[src/rtl/bram_port_arbiter.sv]
// Two-client arbiter in front of the single-port BRAM controller: bounded-tenure
// round-robin selection, one-cycle en/wr strobe, and tagged read-data return.
module bram_port_arbiter #(
   parameter int AW        = 17,
   parameter int DW        = 8,
   parameter int MAX_GRANT = 4
) (
   input  logic          clk,
   input  logic          rst_n,
   input  logic          r0_req,
   input  logic          r0_wr,
   input  logic [AW-1:0] r0_addr,
   input  logic [DW-1:0] r0_wdata,
   output logic          r0_ack,
   output logic [DW-1:0] r0_rdata,
   output logic          r0_rvalid,
   input  logic          r1_req,
   input  logic          r1_wr,
   input  logic [AW-1:0] r1_addr,
   input  logic [DW-1:0] r1_wdata,
   output logic          r1_ack,
   output logic [DW-1:0] r1_rdata,
   output logic          r1_rvalid,
   output logic          en,
   output logic          wr,
   output logic [AW-1:0] addr_out,
   output logic [DW-1:0] wdata_out,
   input  logic [DW-1:0] rdata_in,
   input  logic          rdata_rdy,
   output logic          err_spur
);

   localparam int CW = (MAX_GRANT < 1) ? 1 : $clog2(MAX_GRANT + 1);
   localparam logic [CW-1:0] MAX_CNT = CW'(MAX_GRANT);

   typedef enum logic [1:0] {
      IDLE = 2'd0,
      OWN0 = 2'd1,
      OWN1 = 2'd2
   } state_t;

   state_t        state_r, state_nx_s;
   logic [CW-1:0] cnt_r, cnt_nx_s;
   logic          last_r, last_nx_s;
   logic          rd_pend_r, rd_pend_nx_s;
   logic          rd_tag_r, rd_tag_nx_s;
   logic          err_spur_r, err_spur_nx_s;
   logic          sel_vld_s;
   logic          sel_k_s;
   logic          sel_wr_s;

   function automatic logic [CW-1:0] sat_inc(input logic [CW-1:0] c);
      if (c >= MAX_CNT) begin
         return MAX_CNT;
      end else begin
         return c + CW'(1);
      end
   endfunction

   // Pick at most one client per cycle from the current owner and tenure count.
   always_comb begin
      sel_vld_s = 1'b0;
      sel_k_s   = 1'b0;
      case (state_r)
         IDLE: begin
            if (r0_req && r1_req) begin
               sel_vld_s = 1'b1;
               sel_k_s   = ~last_r;
            end else if (r0_req) begin
               sel_vld_s = 1'b1;
               sel_k_s   = 1'b0;
            end else if (r1_req) begin
               sel_vld_s = 1'b1;
               sel_k_s   = 1'b1;
            end else begin
               sel_vld_s = 1'b0;
               sel_k_s   = 1'b0;
            end
         end
         OWN0: begin
            if (r0_req && ((cnt_r < MAX_CNT) || !r1_req)) begin
               sel_vld_s = 1'b1;
               sel_k_s   = 1'b0;
            end else if (r1_req) begin
               sel_vld_s = 1'b1;
               sel_k_s   = 1'b1;
            end else begin
               sel_vld_s = 1'b0;
               sel_k_s   = 1'b0;
            end
         end
         OWN1: begin
            if (r1_req && ((cnt_r < MAX_CNT) || !r0_req)) begin
               sel_vld_s = 1'b1;
               sel_k_s   = 1'b1;
            end else if (r0_req) begin
               sel_vld_s = 1'b1;
               sel_k_s   = 1'b0;
            end else begin
               sel_vld_s = 1'b0;
               sel_k_s   = 1'b0;
            end
         end
         default: begin
            sel_vld_s = 1'b0;
            sel_k_s   = 1'b0;
         end
      endcase
   end

   assign sel_wr_s = sel_k_s ? r1_wr : r0_wr;

   // Drive the controller strobe and the accept of the selected client; quiet in reset.
   always_comb begin
      en        = 1'b0;
      wr        = 1'b0;
      addr_out  = {AW{1'b0}};
      wdata_out = {DW{1'b0}};
      r0_ack    = 1'b0;
      r1_ack    = 1'b0;
      if (rst_n && sel_vld_s) begin
         en        = 1'b1;
         wr        = sel_wr_s;
         addr_out  = sel_k_s ? r1_addr  : r0_addr;
         wdata_out = sel_k_s ? r1_wdata : r0_wdata;
         r0_ack    = ~sel_k_s;
         r1_ack    = sel_k_s;
      end else begin
         en        = 1'b0;
         wr        = 1'b0;
         addr_out  = {AW{1'b0}};
         wdata_out = {DW{1'b0}};
         r0_ack    = 1'b0;
         r1_ack    = 1'b0;
      end
   end

   // Next-state: tenure tracking, read tag bookkeeping and the sticky spurious flag.
   always_comb begin
      state_nx_s    = state_r;
      cnt_nx_s      = cnt_r;
      last_nx_s     = last_r;
      rd_pend_nx_s  = 1'b0;
      rd_tag_nx_s   = rd_tag_r;
      err_spur_nx_s = err_spur_r | (rdata_rdy & ~rd_pend_r);
      if (sel_vld_s) begin
         last_nx_s = sel_k_s;
         if ((state_r == OWN0 && !sel_k_s) || (state_r == OWN1 && sel_k_s)) begin
            state_nx_s = state_r;
            cnt_nx_s   = sat_inc(cnt_r);
         end else begin
            state_nx_s = sel_k_s ? OWN1 : OWN0;
            cnt_nx_s   = CW'(1);
         end
         if (!sel_wr_s) begin
            rd_pend_nx_s = 1'b1;
            rd_tag_nx_s  = sel_k_s;
         end else begin
            rd_pend_nx_s = 1'b0;
            rd_tag_nx_s  = rd_tag_r;
         end
      end else begin
         // An idle cycle ends the current tenure.
         state_nx_s = IDLE;
         cnt_nx_s   = {CW{1'b0}};
      end
   end

   // State registers with synchronous active-low reset.
   always_ff @(posedge clk) begin
      if (!rst_n) begin
         state_r    <= IDLE;
         cnt_r      <= {CW{1'b0}};
         last_r     <= 1'b1;
         rd_pend_r  <= 1'b0;
         rd_tag_r   <= 1'b0;
         err_spur_r <= 1'b0;
      end else begin
         state_r    <= state_nx_s;
         cnt_r      <= cnt_nx_s;
         last_r     <= last_nx_s;
         rd_pend_r  <= rd_pend_nx_s;
         rd_tag_r   <= rd_tag_nx_s;
         err_spur_r <= err_spur_nx_s;
      end
   end

   assign r0_rdata  = rdata_in;
   assign r1_rdata  = rdata_in;
   assign r0_rvalid = rst_n & rdata_rdy & rd_pend_r & ~rd_tag_r;
   assign r1_rvalid = rst_n & rdata_rdy & rd_pend_r & rd_tag_r;
   assign err_spur  = err_spur_r;

endmodule

[config.mk]
export PLATFORM = ihp-sg13g2
export DESIGN_NAME = bram_port_arbiter
export DESIGN_NICKNAME = d
export VERILOG_FILES = /design/src/rtl/bram_port_arbiter.sv
export SDC_FILE = /design/constraint.sdc
export NUM_CORES = 1
export LEC_CHECK = 0
export ABC_AREA = 1
export BUFFER_PORTS_ARGS = -buffer_cell sg13g2_buf_2
export CAP_MARGIN = 30
export CORE_MARGIN = 20
export CORE_UTILIZATION = 38
export CTS_CLUSTER_DIAMETER = 40
export DETAILED_ROUTE_END_ITERATION = 6
export PLACE_DENSITY = 0.82
export SYNTH_ARGS = -nofsm -noshare
export SYNTH_HDL_FRONTEND = slang
export SYNTH_SLANG_ARGS = --single-unit
export TNS_END_PERCENT = 1
[constraint.sdc]
create_clock -name clk -period 1.3 [get_ports clk]
set_clock_uncertainty 0.15 [all_clocks]
set_input_delay 0.26 -clock clk [delete_from_list [all_inputs] [get_ports clk]]
set_output_delay 0.26 -clock clk [all_outputs]
set_load 0.005 [all_outputs]
[After elaboration in Yosys (flattened, before gate mapping)]
Index checks and enable logic that the tools add are counted.
Storage, ports and cells
  register bits after elaboration: 9
  input bits: 65
  output and inout port bits: 48
  logic and storage cells: 69
Cells by class
  add/subtract/negate cells: 1
  order comparisons: 2
  equal/unequal tests: 2
  multiplexer cells: 25
  bitwise gates (word level): 14
  reductions and logical operators: 17
Operators with widths (number)
  two-way mux 17 bit: 2
  two-way mux 1 bit: 17
  two-way mux 8 bit: 2
  NOT 1 bit: 8
  logical AND 1 bit: 6
  case mux 1 bit (3 select lines): 2
  bitwise AND 1 bit: 5
  AND reduction 2 bit: 2
  OR reduction 4 bit: 1
  adder 3 x 1 -> 3 bit, second input constant: 1
  greater-or-equal comparator 3 bit, second input constant: 1
  logical NOT 1 bit: 3
  logical OR 1 bit: 3
  less-than comparator 3 bit, second input constant: 1
  two-way mux 3 bit: 1
  AND reduction 3 bit: 1
  == test 2 x 1 -> 1 bit, second input constant: 1
  == test 2 bit, second input constant: 1
  logical NOT 2 bit: 1
  two-way mux 2 bit: 1
  OR 1 bit: 1

[Longest topological paths before layout]
Gate-level depths: netlist of run 1.
  depth after elaboration: 10
  depth in mapped cells: 10
  depth with buffers taken out: 10

[Least setup slack after synthesis of run 1]
Ideal clock, no wire load.
  kind: input to output
  start point: in r0_req
  end point: out addr_out[0]
  arrival: 0.905 ns
  required time: 0.890 ns
  setup slack: -0.015 ns
  stages: 9
  buffers on the path: 1
  path through: nor2_1 > nor2b_2 > inv_2 > nor2_2 > inv_4 > nor2_2 > buf_8 > nand2_2 > o21ai_1
Between the ends
  word-level cells in the longest chain between the ends: 7
  elaborated cells on any way between the ends: 19
  those cells by class: mux (13); reduce/logical (6)
RTL lines
  from (decl): RTL line 10  | input logic r0_req,
  logical NOT 1 bit: RTL line 93  | if (r1_req && ((cnt_r < MAX_CNT) || !r0_req)) begin
  logical OR 1 bit: RTL line 93
  logical AND 1 bit: RTL line 93
  two-way mux 1 bit: RTL line 93
  case mux 1 bit (3 select lines): RTL line 64  | case (state_r)
  two-way mux 17 bit / logical AND 1 bit (equally long branches): RTL line 124, 121
  two-way mux 17 bit *: RTL line 121  | if (rst_n && sel_vld_s) begin
  to (decl): RTL line 26  | output logic [AW-1:0] addr_out,
Every way passes the cells marked *; elsewhere a longest branch is shown, timed or not.

[Worst setup path in the final report of run 1]
  start point: reg state_r[0]
  end point: out addr_out[5]
Between the ends
  word-level cells in the longest chain between the ends: 4
  elaborated cells on any way between the ends: 8
  those cells by class: eq/ne (2); mux (4); reduce/logical (2)
RTL lines
  from (decl): RTL line 42  | state_t state_r, state_nx_s;
  from (signal assigned): RTL line 179  | state_r <= state_nx_s;
  == test 2 bit (tied with other cells): RTL line 64
  case mux 1 bit (3 select lines): RTL line 64
  two-way mux 17 bit / logical AND 1 bit (equally long branches): RTL line 124, 121
  two-way mux 17 bit *: RTL line 121
Marked as above.

==> out/metrics.yaml, run 1 <==
status:
  run_status: "finished with violations"
  violations: "setup timing"
clock_tree:
  cts_inserted_buffers: 3
  path_clk_slew_ns: 0.06
  clock_sinks: 9
  htreeDepth: 1
  clock_latency_ns: 0.16
  cts_tree: "done"
  root_buffer: "buf_2"
  cts.path.max_buffers: 2
grt:
  grt_start_max_net_pins: 9
  grt_pass1_wl_mm: 7.88
  track_usage: 0.0651
  overflow: 0
  grt_pass1_vias: 1197
  antenna_found_initial: 0
route:
  drtAntennaViolNets: 0
  via_per_inst: 4.40
  drtPass1Iterations: 4
  drc: 0
  routed_wl_mm: 5.39
  post_drt_wl_per_cell_um: 20.1
  via_count: 1180
  drt-initial-drc-count: 37
setup_path:
  cpPeakStageDelay_ns: 0.20
  critPathSlowestCell: "dfrbpq_2"
  endpoint_kind: "output port"
  worstPathRequired_ns: 0.89
  critPathLaunchType: "flop"
  critPathMaxFanout: 8
  crit_chain: "buf_1, nor2_1, nand2_1, nand2_2, nand2_2, nand2_2, nand2_2, buf_8, buf_2, o21ai_1, buf_2"
  critical_path_class: "flop to output port"
  cpMostUsedCell: "nand2_2"
  cp_data_arrival_time_ns: 1.18
job:
  cap_violations: 0
timing:
  slew_headroom: 0.945
  setup_violations: 28
  fin_crit_ns: 1.59
  fin_crit_sh: 1.22
  slew_viol_final: 0
  rsz0062_at_grt: "yes"
  tightest_slew_ns: 0.139
  drv_fanout: 0
  final_hold_viol_count: 0
  fmax_mhz: 630
  fin_ws_ns: -0.287
floorplan:
  die_w_um: 107
  num_io_pins: 113
  n_tap_cell: 0
  die_area_sq_um: 11400
  rows: 16
  core_sq_um: 4040
  die_h_um: 107
  initial_core_util: 0.422
pwr:
  vdd_drop_max_uv: 1980
  comb_power_share: 0.388
  swShare: 0.259
  p_switching_uw: 216
  seq_power_share: 0.482
  leakagePower_nw: 99.1
  power_density_nw_per_um2: 303
  clock_power_share: 0.130
  p_int_uw: 618
yosys:
  synthesis.area_sq_um: 1700
  synth_area_per_cell_sq_um: 10.6
  ys_ff_latch: 9
  synth.yosys.seq_area_share: 0.259
  synthCells: 160
  yosys_warnings: 1
  ys_types: 21
placed_design:
  dp.cells: 260
  placed_cell_area_sq_um: 2610
  io_buffers: 88
  gp_congestion: 0.634
  place_hpwl_mm: 4.70
cells_and_area:
  stdcell_area_sq_um: 2760
  area_growth_pct: 61.9
  final_layout_size_suffix_gt1_frac: 0.507
  final_cells: 268
  final_nets: 334
  diodes: 0
hold_path:
  hold_path_class: "flop to flop"
synth_stat cells:
master    number  area, sq um
o21ai_1       25          227
nand2_1       22          160
inv_4          1         10.9
nor3_1         1         9.07
nand3_1        2         18.1
nand2b_1       1         9.07
nand3b_1       1         12.7
buf_8          2         47.2
nand4_1        1         10.9
buf_1         16          116
tiehi          1         7.26
buf_4          3         43.5
nor2_2         3         32.7
a21oi_1        5         45.4
nor2b_2        1         12.7
nand2_2       21          229
inv_2          1         7.26
inv_1         35          191
dfrbpq_1       9          441
nor4_1         2         21.8
nor2_1         7         50.8
final timing paths:
check	startpoint	depth (start not counted)	slack (ns)	to
max	state_r[0]$_SDFFE_PN0N_	11	-0.29	addr_out[5]
min	err_spur$_SDFF_PN0_	2	0.14	err_spur$_SDFF_PN0_
max reg2reg	state_r[0]$_SDFFE_PN0N_	12	0.08	rd_tag_r$_SDFFE_PN0P_
min reg2reg	err_spur$_SDFF_PN0_	2	0.14	err_spur$_SDFF_PN0_
layer usage:
metal | share of wire | vias up | wire length (um) | global-route usage
Metal1 | - | 677 | - | -
Metal3 | 0.49 | 14 | 2630 | 0.115
Metal5 | 0 | - | 0 | 0
Metal4 | 0.017 | 0 | 94 | 0.000868
Metal2 | 0.50 | 489 | 2670 | 0.148
power by group through the flow:
stage / clock, mW / sequential [mW] / combinational (mW)
6_report: 0.109 / 0.402 / 0.323
3_3_place_gp: 0 / 0.406 / 0.286
4_1_cts: 0.113 / 0.402 / 0.295
3_5_place_dp: 0 / 0.406 / 0.293
5_1_grt: 0.129 / 0.402 / 0.354
2_1_floorplan: 0 / 0.405 / 0.139
worst max-delay path: cells and delay by family, from the launching register on:
kind	cells	cell delay, ns
simple gates	6	0.36
buf+inv	4	0.35
flops	1	0.20
compound gates	1	0.09
sequential cells by signal, summed over array words and instances, names as in the netlist:
name,count
cnt_r,3
state_r,2
err_spur,1
last_r,1
rd_pend_r,1
rd_tag_r,1
metrics by stage:
stage	utilization	setup TNS [ns]	total power, mW	hold WS, ns	setup WS, ns
global placement	0.647	-3.82	0.692	0.124	-0.157
global route	0.683	-9.90	0.885	0.149	-0.386
CTS	0.658	-6.17	0.810	0.148	-0.250
detailed placement	0.647	-4.23	0.699	0.132	-0.182
finish	0.683	-7.00	0.834	0.143	-0.287
floorplan	-	-0.155	0.544	0.119	-0.00836
area by class of cell:
type                       count  area (sq um)
inverter                      37           210
clock inverter                 1          5.44
tie                            9          65.3
fill                         220          1280
sequential                     9           446
timing repair buffer         117          1150
multi-input combinational     92           853
clock buffer                   3          27.2
kinds of logic (layout without fill, tap and decap cells):
logic type | after synthesis | count (layout) | share of synthesized area
AO/OA/AOI/OAI | 30 | 30 | 0.160
buffers and inverters | 58 | 158 | 0.244
flip-flops | 9 | 9 | 0.259
other | 1 | 9 | 0.00426
AND/OR/NAND/NOR | 62 | 62 | 0.333
what timing repair did:
| action | 4_1_cts | 5_1_grt |
|---|---|---|
| setup buffers | 0 | 4 |
| pin swaps | 0 | 5 |
| gates resized for setup | 4 | 9 |
| endpoints found under the setup margin | 29 | 31 |
| hold buffers | 0 | 0 |
cell usage in the layout (no fill, tap or decap), types with 5 or more instances in the layout:
cell	count
buf_2	92
buf_8	8
nor2_1	7
nand2_1	18
tiehi	9
o21ai_1	25
buf_1	19
dfrbpq_1	6
inv_1	35
a21oi_1	5
nand2_2	25
No activity file was read; power rests on OpenSTA's default activity.
==> inputs of run 2 (changes only) <==
--- a/config.mk
+++ b/config.mk
@@ -5,14 +5,12 @@
 export SDC_FILE = /design/constraint.sdc
 export NUM_CORES = 1
 export LEC_CHECK = 0
-export ABC_AREA = 1
 export BUFFER_PORTS_ARGS = -buffer_cell sg13g2_buf_2
-export CAP_MARGIN = 30
 export CORE_MARGIN = 20
-export CORE_UTILIZATION = 38
+export CORE_UTILIZATION = 40
 export CTS_CLUSTER_DIAMETER = 40
 export DETAILED_ROUTE_END_ITERATION = 6
-export PLACE_DENSITY = 0.82
+export PLACE_DENSITY = 0.81
 export SYNTH_ARGS = -nofsm -noshare
 export SYNTH_HDL_FRONTEND = slang
 export SYNTH_SLANG_ARGS = --single-unit
==> out/metrics.yaml, run 2 <==
placed_design:
  gp_congestion: 0.568  # -10%
  place_hpwl_mm: 5.05  # +7.3%
  io_buffers: 88  # unchanged
  placed_cell_area_sq_um: 2870  # +10%
grt:
  track_usage: 0.0658  # +0.000746
  grt_pass1_vias: 1328  # +11%
  overflow: 0  # unchanged
  use_metal2: 0.178  # +0.0294
  grt_pass1_wl_mm: 8.70  # +10%
  metal3_usage: 0.0963  # -0.0186
  grt-busiest-layer: "Metal2"
  grt_start_max_net_pins: 9  # unchanged
  grtUsagemetal4: 0  # -0.000868
  antenna_found_initial: 0  # unchanged
yosys:
  ys_ff_latch: 9  # unchanged
  synth.yosys.seq_area_share: 0.226  # -0.0332
  yosysMostFrequentCell: "nand2_1"
  yosys-top-cells-count: "nand2_1, a21oi_2, buf_1, nand2_2, a21oi_1"
  synthCells: 160  # unchanged
  synth_top_area_frac: 0.226  # -0.0332
  ys_types: 26  # +24%
  synth_top_cell_by_area: "dfrbpq_1"
  synthesis.area_sq_um: 1950  # +15%
  yosys_warnings: 1  # unchanged
  synth_area_leaders: "dfrbpq_1, a21oi_2, nand2_1"
  synth_area_per_cell_sq_um: 12.2  # +15%
  ys.flop_type: "dfrbpq_1"
floorplan:
  rows: 17  # +1
  n_tap_cell: 0  # unchanged
  die_h_um: 110  # +2.7%
  core_sq_um: 4470  # +11%
  initial_core_util: 0.437  # +0.0147
  num_io_pins: 113  # unchanged
  die_area_sq_um: 12100  # +5.6%
  die_w_um: 110  # +2.7%
route:
  routed_wl_mm: 5.70  # +5.6%
  drt-initial-drc-count: 30  # -19%
  drtAntennaViolNets: 0  # unchanged
  drc: 0  # unchanged
  via_per_inst: 4.82  # +9.5%
  post_drt_wl_per_cell_um: 21.4  # +6.4%
  via_count: 1283  # +8.7%
  drtPass1Iterations: 4  # unchanged
timing:
  fin_crit_ns: 1.57  # -0.0154 ns
  fin_ws_ns: -0.271  # +0.0154 ns
  slew_viol_final: 0  # unchanged
  final_hold_viol_count: 0  # unchanged
  drv_fanout: 0  # unchanged
  setup_violations: 29  # +3.6%
  tightest_slew_ns: 0.117  # -0.0222 ns
  slew_headroom: 0.954  # +0.00886
  tns_ns: -6.71  # +0.285 ns
  rsz0062_at_grt: "yes"
  fmax_mhz: 636  # +0.98%
  fin_crit_sh: 1.21  # -0.0118
cells_and_area:
  area_growth_pct: 50.6
  seq_area_sq_um: 443  # -0.81%
  reg.largest.list: "cnt_r x3, state_r x2"
  mostFrequentLayoutCells: "buf_2, nand2_1, nand2_2, a21oi_2, buf_1"
  stdcell_area_sq_um: 2940  # +6.6%
  final_layout_size_suffix_gt1_frac: 0.553  # +0.0452
  fill_cells: 272  # +24%
  diodes: 0  # unchanged
  top_register: "cnt_r"
  largest_register_ffs: 3  # unchanged
  final_nets: 332  # -0.60%
  multi_input_area_sq_um: 1160  # +37%
  final_common_cell: "buf_2"
clock_tree:
  path_clk_slew_ns: 0.04  # -0.02 ns
  cts_tree: "done"
  root_buffer: "buf_4"
  cts_inserted_buffers: 3  # unchanged
  cts_setup_buffers: 0  # unchanged
  clock_sinks: 9  # unchanged
  clock_latency_ns: 0.17  # about the same
  cts.path.max_buffers: 2  # unchanged
  htreeDepth: 1  # unchanged
setup_path:
  cp_data_arrival_time_ns: 1.16  # -0.02 ns
  crit_chain: "and2_1, o21ai_1, and4_2, buf_4, nand2_2, a21oi_2, buf_2"
  cpPeakStageDelay_ns: 0.25  # +0.05 ns
  critPathMaxFanout: 7  # -1
  critPathSlowestCell: "and4_2"
  endpoint_kind: "output port"
  critical_path_class: "flop to output port"
  worstPathRequired_ns: 0.89  # about the same
  critPathLaunchType: "flop"
  reg2reg_slack_ns: 0.07  # about the same
status:
  run_status: "finished with violations"
  violations: "setup timing"
pwr:
  power_density_nw_per_um2: 304  # +0.50%
  comb_power_share: 0.385  # -0.003
  p_int_uw: 664  # +7.4%
  swShare: 0.257  # -0.00145
  seq_power_share: 0.449  # -0.033
  p_switching_uw: 230  # +6.6%
  vdd_drop_max_uv: 2920  # +47%
  clock_power_share: 0.166  # +0.036
  leakagePower_nw: 114  # +15%
job:
  cap_violations: 0  # unchanged
hold_path:
  hold_path_class: "input pin to flop"
## run 2: through the flow
stage / instances / hold slack [ns] / setup slack (ns) / power (mW) / utilization
2_1_floorplan: 168 / 0.119 / -0.0157 / 0.598 / -
3_3_place_gp: 262 / 0.126 / -0.215 / 0.740 / 0.643
3_5_place_dp: 262 / 0.137 / -0.257 / 0.747 / 0.643
4_1_cts: 266 / 0.108 / -0.278 / 0.901 / 0.657
5_1_grt: 266 / 0.105 / -0.369 / 0.948 / 0.657
6_report: 266 / 0.111 / -0.271 / 0.894 / 0.657
## run 2: per-layer routing
metal | up-vias | wire [um]
Metal2 | 550 | 3320
Metal3 | 18 | 2300
Metal5 | - | 0
Metal1 | 715 | -
Metal4 | 0 | 80
## run 2: repair_timing
action / in CTS / in global routing
pin swaps: 7 / 2
gates cloned: 0 / 0
setup endpoints to repair: 29 / 30
endpoints found under the hold margin: 0 / 0
hold buffers: 0 / 0
resized for setup: 3 / 0
## run 2: logic make-up after synthesis
family,after synthesis,synth area share
and+or+nand+nor,79,0.354
AOI/OAI and AO/OA,35,0.215
buffers and inverters,33,0.174
DFF,9,0.226
muxes,2,0.0204
xor gates and xnor gates,1,0.00743
other,1,0.00372
## run 2: area by class of cell
| cell class | instances | share of cell area |
|---|---|---|
| sequential | 9 | 0.151 |
| clock inverter | 1 | 0.00185 |
| clock buffer | 3 | 0.0148 |
| timing repair buffer | 120 | 0.401 |
| inverter | 7 | 0.0130 |
| multi-input combinational | 117 | 0.396 |
| tie | 9 | 0.0222 |
## run 2: critical path, delay by kind of cell (launching register included)
kind | cells | cell delay, ns
AND/OR/NAND/NOR | 3 | 0.39
buffers and inverters | 2 | 0.24
flip-flops | 1 | 0.19
AO/OA/AOI/OAI | 2 | 0.17
## run 2: power by group through the flow
| stage | Sequential [mW] | Clock (mW) | Combinational (mW) |
|---|---|---|---|
| finish | 0.401 | 0.148 | 0.345 |
| global route | 0.402 | 0.167 | 0.379 |
| CTS | 0.401 | 0.152 | 0.348 |
| detailed placement | 0.405 | 0 | 0.342 |
| global placement | 0.404 | 0 | 0.336 |
| floorplan | 0.403 | 0 | 0.195 |
## run 2: final timing paths
path                           endpoint           startpoint  cells after the start
hold / removal      last_r$_SDFFE_PN1P_                rst_n                      2
setup / recovery            addr_out[6]  cnt_r[2]$_SDFF_PN0_                      7
setup reg to reg  rd_tag_r$_SDFFE_PN0P_  cnt_r[2]$_SDFF_PN0_                      7
hold reg to reg     err_spur$_SDFF_PN0_  err_spur$_SDFF_PN0_                      2
==> inputs of run 3 (changes only) <==
--- a/config.mk
+++ b/config.mk
@@ -10,8 +10,9 @@
 export CORE_UTILIZATION = 40
 export CTS_CLUSTER_DIAMETER = 40
 export DETAILED_ROUTE_END_ITERATION = 6
+export GPL_TIMING_DRIVEN = 0
 export PLACE_DENSITY = 0.81
+export SKIP_CTS_REPAIR_TIMING = 1
 export SYNTH_ARGS = -nofsm -noshare
 export SYNTH_HDL_FRONTEND = slang
 export SYNTH_SLANG_ARGS = --single-unit
-export TNS_END_PERCENT = 1
==> out/metrics.yaml, run 3 (synthesis results as in run 2) <==
pwr:
  power_density_nw_per_um2: 296  # -2.8%
  vdd_drop_max_uv: 2580  # -12%
  leakagePower_nw: 96.2  # -15%
cells_and_area:
  diodes: 0  # unchanged
  final_cells: 299  # +12%
  final_common_cell: "buf_2"
  final_layout_size_suffix_gt1_frac: 0.602  # +0.0494
  largest_register_ffs: 3  # unchanged
  top_register: "cnt_r"
  area_growth_pct: 78.1
  final_nets: 365  # +9.9%
  mostFrequentLayoutCells: "buf_2, nand2_1, buf_1, nand2_2, a21oi_2"
  reg.largest.list: "cnt_r x3, state_r x2"
route:
  routed_wl_mm: 6.72  # +18%
  drt-initial-drc-count: 37  # +23%
  drc: 0  # unchanged
  drtAntennaViolNets: 0  # unchanged
  via_count: 1370  # +6.8%
  drtPass1Iterations: 4  # unchanged
  post_drt_wl_per_cell_um: 22.5  # +5.0%
  via_per_inst: 4.58  # -5.0%
grt:
  grt_pass1_vias: 1264  # -4.8%
  overflow: 0  # unchanged
  track_usage: 0.0686  # +0.00280
  grt_start_max_net_pins: 9  # unchanged
  antenna_found_initial: 0  # unchanged
  grt_pass1_wl_mm: 8.99  # +3.3%
placed_design:
  gp_congestion: 0.586  # +3.2%
  dp_slack_ns: -0.826  # -0.568 ns
  io_buffers: 104  # +18%
  dp.cells: 281  # +7.3%
  place_hpwl_mm: 5.57  # +10%
setup_path:
  endpoint_kind: "output port"
  critical_path_class: "flop to output port"
  critPathLaunchType: "flop"
  worstPathRequired_ns: 0.89  # about the same
  critPathMaxFanout: 8  # +1
  reg2reg_slack_ns: 0.03  # -0.04 ns
  cp_data_arrival_time_ns: 1.28  # +0.12 ns
status:
  violations: "setup timing"
  run_status: "finished with violations"
clock_tree:
  root_buffer: "buf_4"
  cts_tree: "done"
  htreeDepth: 1  # unchanged
  path_clk_slew_ns: 0.04  # about the same
  cts_inserted_buffers: 3  # unchanged
  clock_latency_ns: 0.17  # about the same
  clock_sinks: 9  # unchanged
  cts.path.max_buffers: 2  # unchanged
timing:
  final_hold_viol_count: 0  # unchanged
  rsz0062_at_grt: "yes"
  slew_headroom: 0.920  # -0.0338
  fin_ws_ns: -0.391  # -0.119 ns
  drv_fanout: 0  # unchanged
  fin_crit_sh: 1.30  # +0.0918
  slew_viol_final: 0  # unchanged
  fin_crit_ns: 1.69  # +0.119 ns
  setup_violations: 28  # -3.4%
  tightest_slew_ns: 0.201  # +0.0848 ns
  hold_ws_ns: 0.112  # +0.000832 ns
  fmax_mhz: 591  # -7.1%
floorplan:
  die_h_um: 110  # unchanged
  num_io_pins: 113  # unchanged
  die_w_um: 110  # unchanged
  n_tap_cell: 0  # unchanged
  die_area_sq_um: 12100  # unchanged
  rows: 17  # unchanged
  core_sq_um: 4470  # unchanged
  initial_core_util: 0.437  # unchanged
job:
  cap_violations: 0  # unchanged
hold_path:
  hold_path_class: "input pin to flop"
## run 3: changes by cell type in the layout (fill, tap and decap cells not counted), sizes merged
| cell | delta |
|---|---|
| buf | +33 |
## run 3: worst paths after layout
check | to | cells past startpoint | startpoint
min | last_r$_SDFFE_PN1P_ | 2 | rst_n
min reg2reg | err_spur$_SDFF_PN0_ | 2 | err_spur$_SDFF_PN0_
max | addr_out[3] | 10 | cnt_r[2]$_SDFF_PN0_
max reg2reg | rd_tag_r$_SDFFE_PN0P_ | 9 | cnt_r[2]$_SDFF_PN0_
## run 3: metal layers
metal | vias up | track usage | routed length, um
Metal1 | 779 | - | -
Metal2 | 587 | 0.186 | 4070
Metal3 | 4 | 0.0999 | 2590
Metal4 | 0 | 0 | 60
Metal5 | - | 0 | 0
## run 3: area by class of cell
class / count / area (sq um)
flip-flops and latches: 9 / 446
fillers: 209 / 996
clock inverters: 1 / 5.44
clock buffers: 3 / 43.5
repair buffers: 127 / 1340
inverters: 7 / 38.1
tie cells: 9 / 65.3
multi-input cells: 117 / 1210
plain buffers: 26 / 332
## run 3: critical path, stage by stage, from the launching register on
cell and delay, ns:
dfrbpq_2 0.20, and2_1 0.08, o21ai_1 0.11, and4_2 0.22
buf_8 0.09, buf_16 0.07, buf_16 0.06, buf_16 0.07
nand2_2 0.05, a21oi_2 0.07, buf_2 0.09
## run 3: metrics by stage
step	area, sq um	TNS, ns	power, mW	util
2_1_floorplan	2010	-0.254	0.598	-
3_3_place_gp	2950	-7.38	0.752	0.660
3_5_place_dp	3020	-18.45	0.768	0.675
4_1_cts	3070	-20.48	0.920	0.686
5_1_grt	3480	-12.10	1.08	0.777
6_report	3480	-9.92	1.03	0.777
## run 3: power by group
part	total, mW	switching (mW)	internal (mW)
registers	0.404	0.00965	0.394
clock network	0.153	0.0658	0.0869
logic	0.472	0.195	0.277
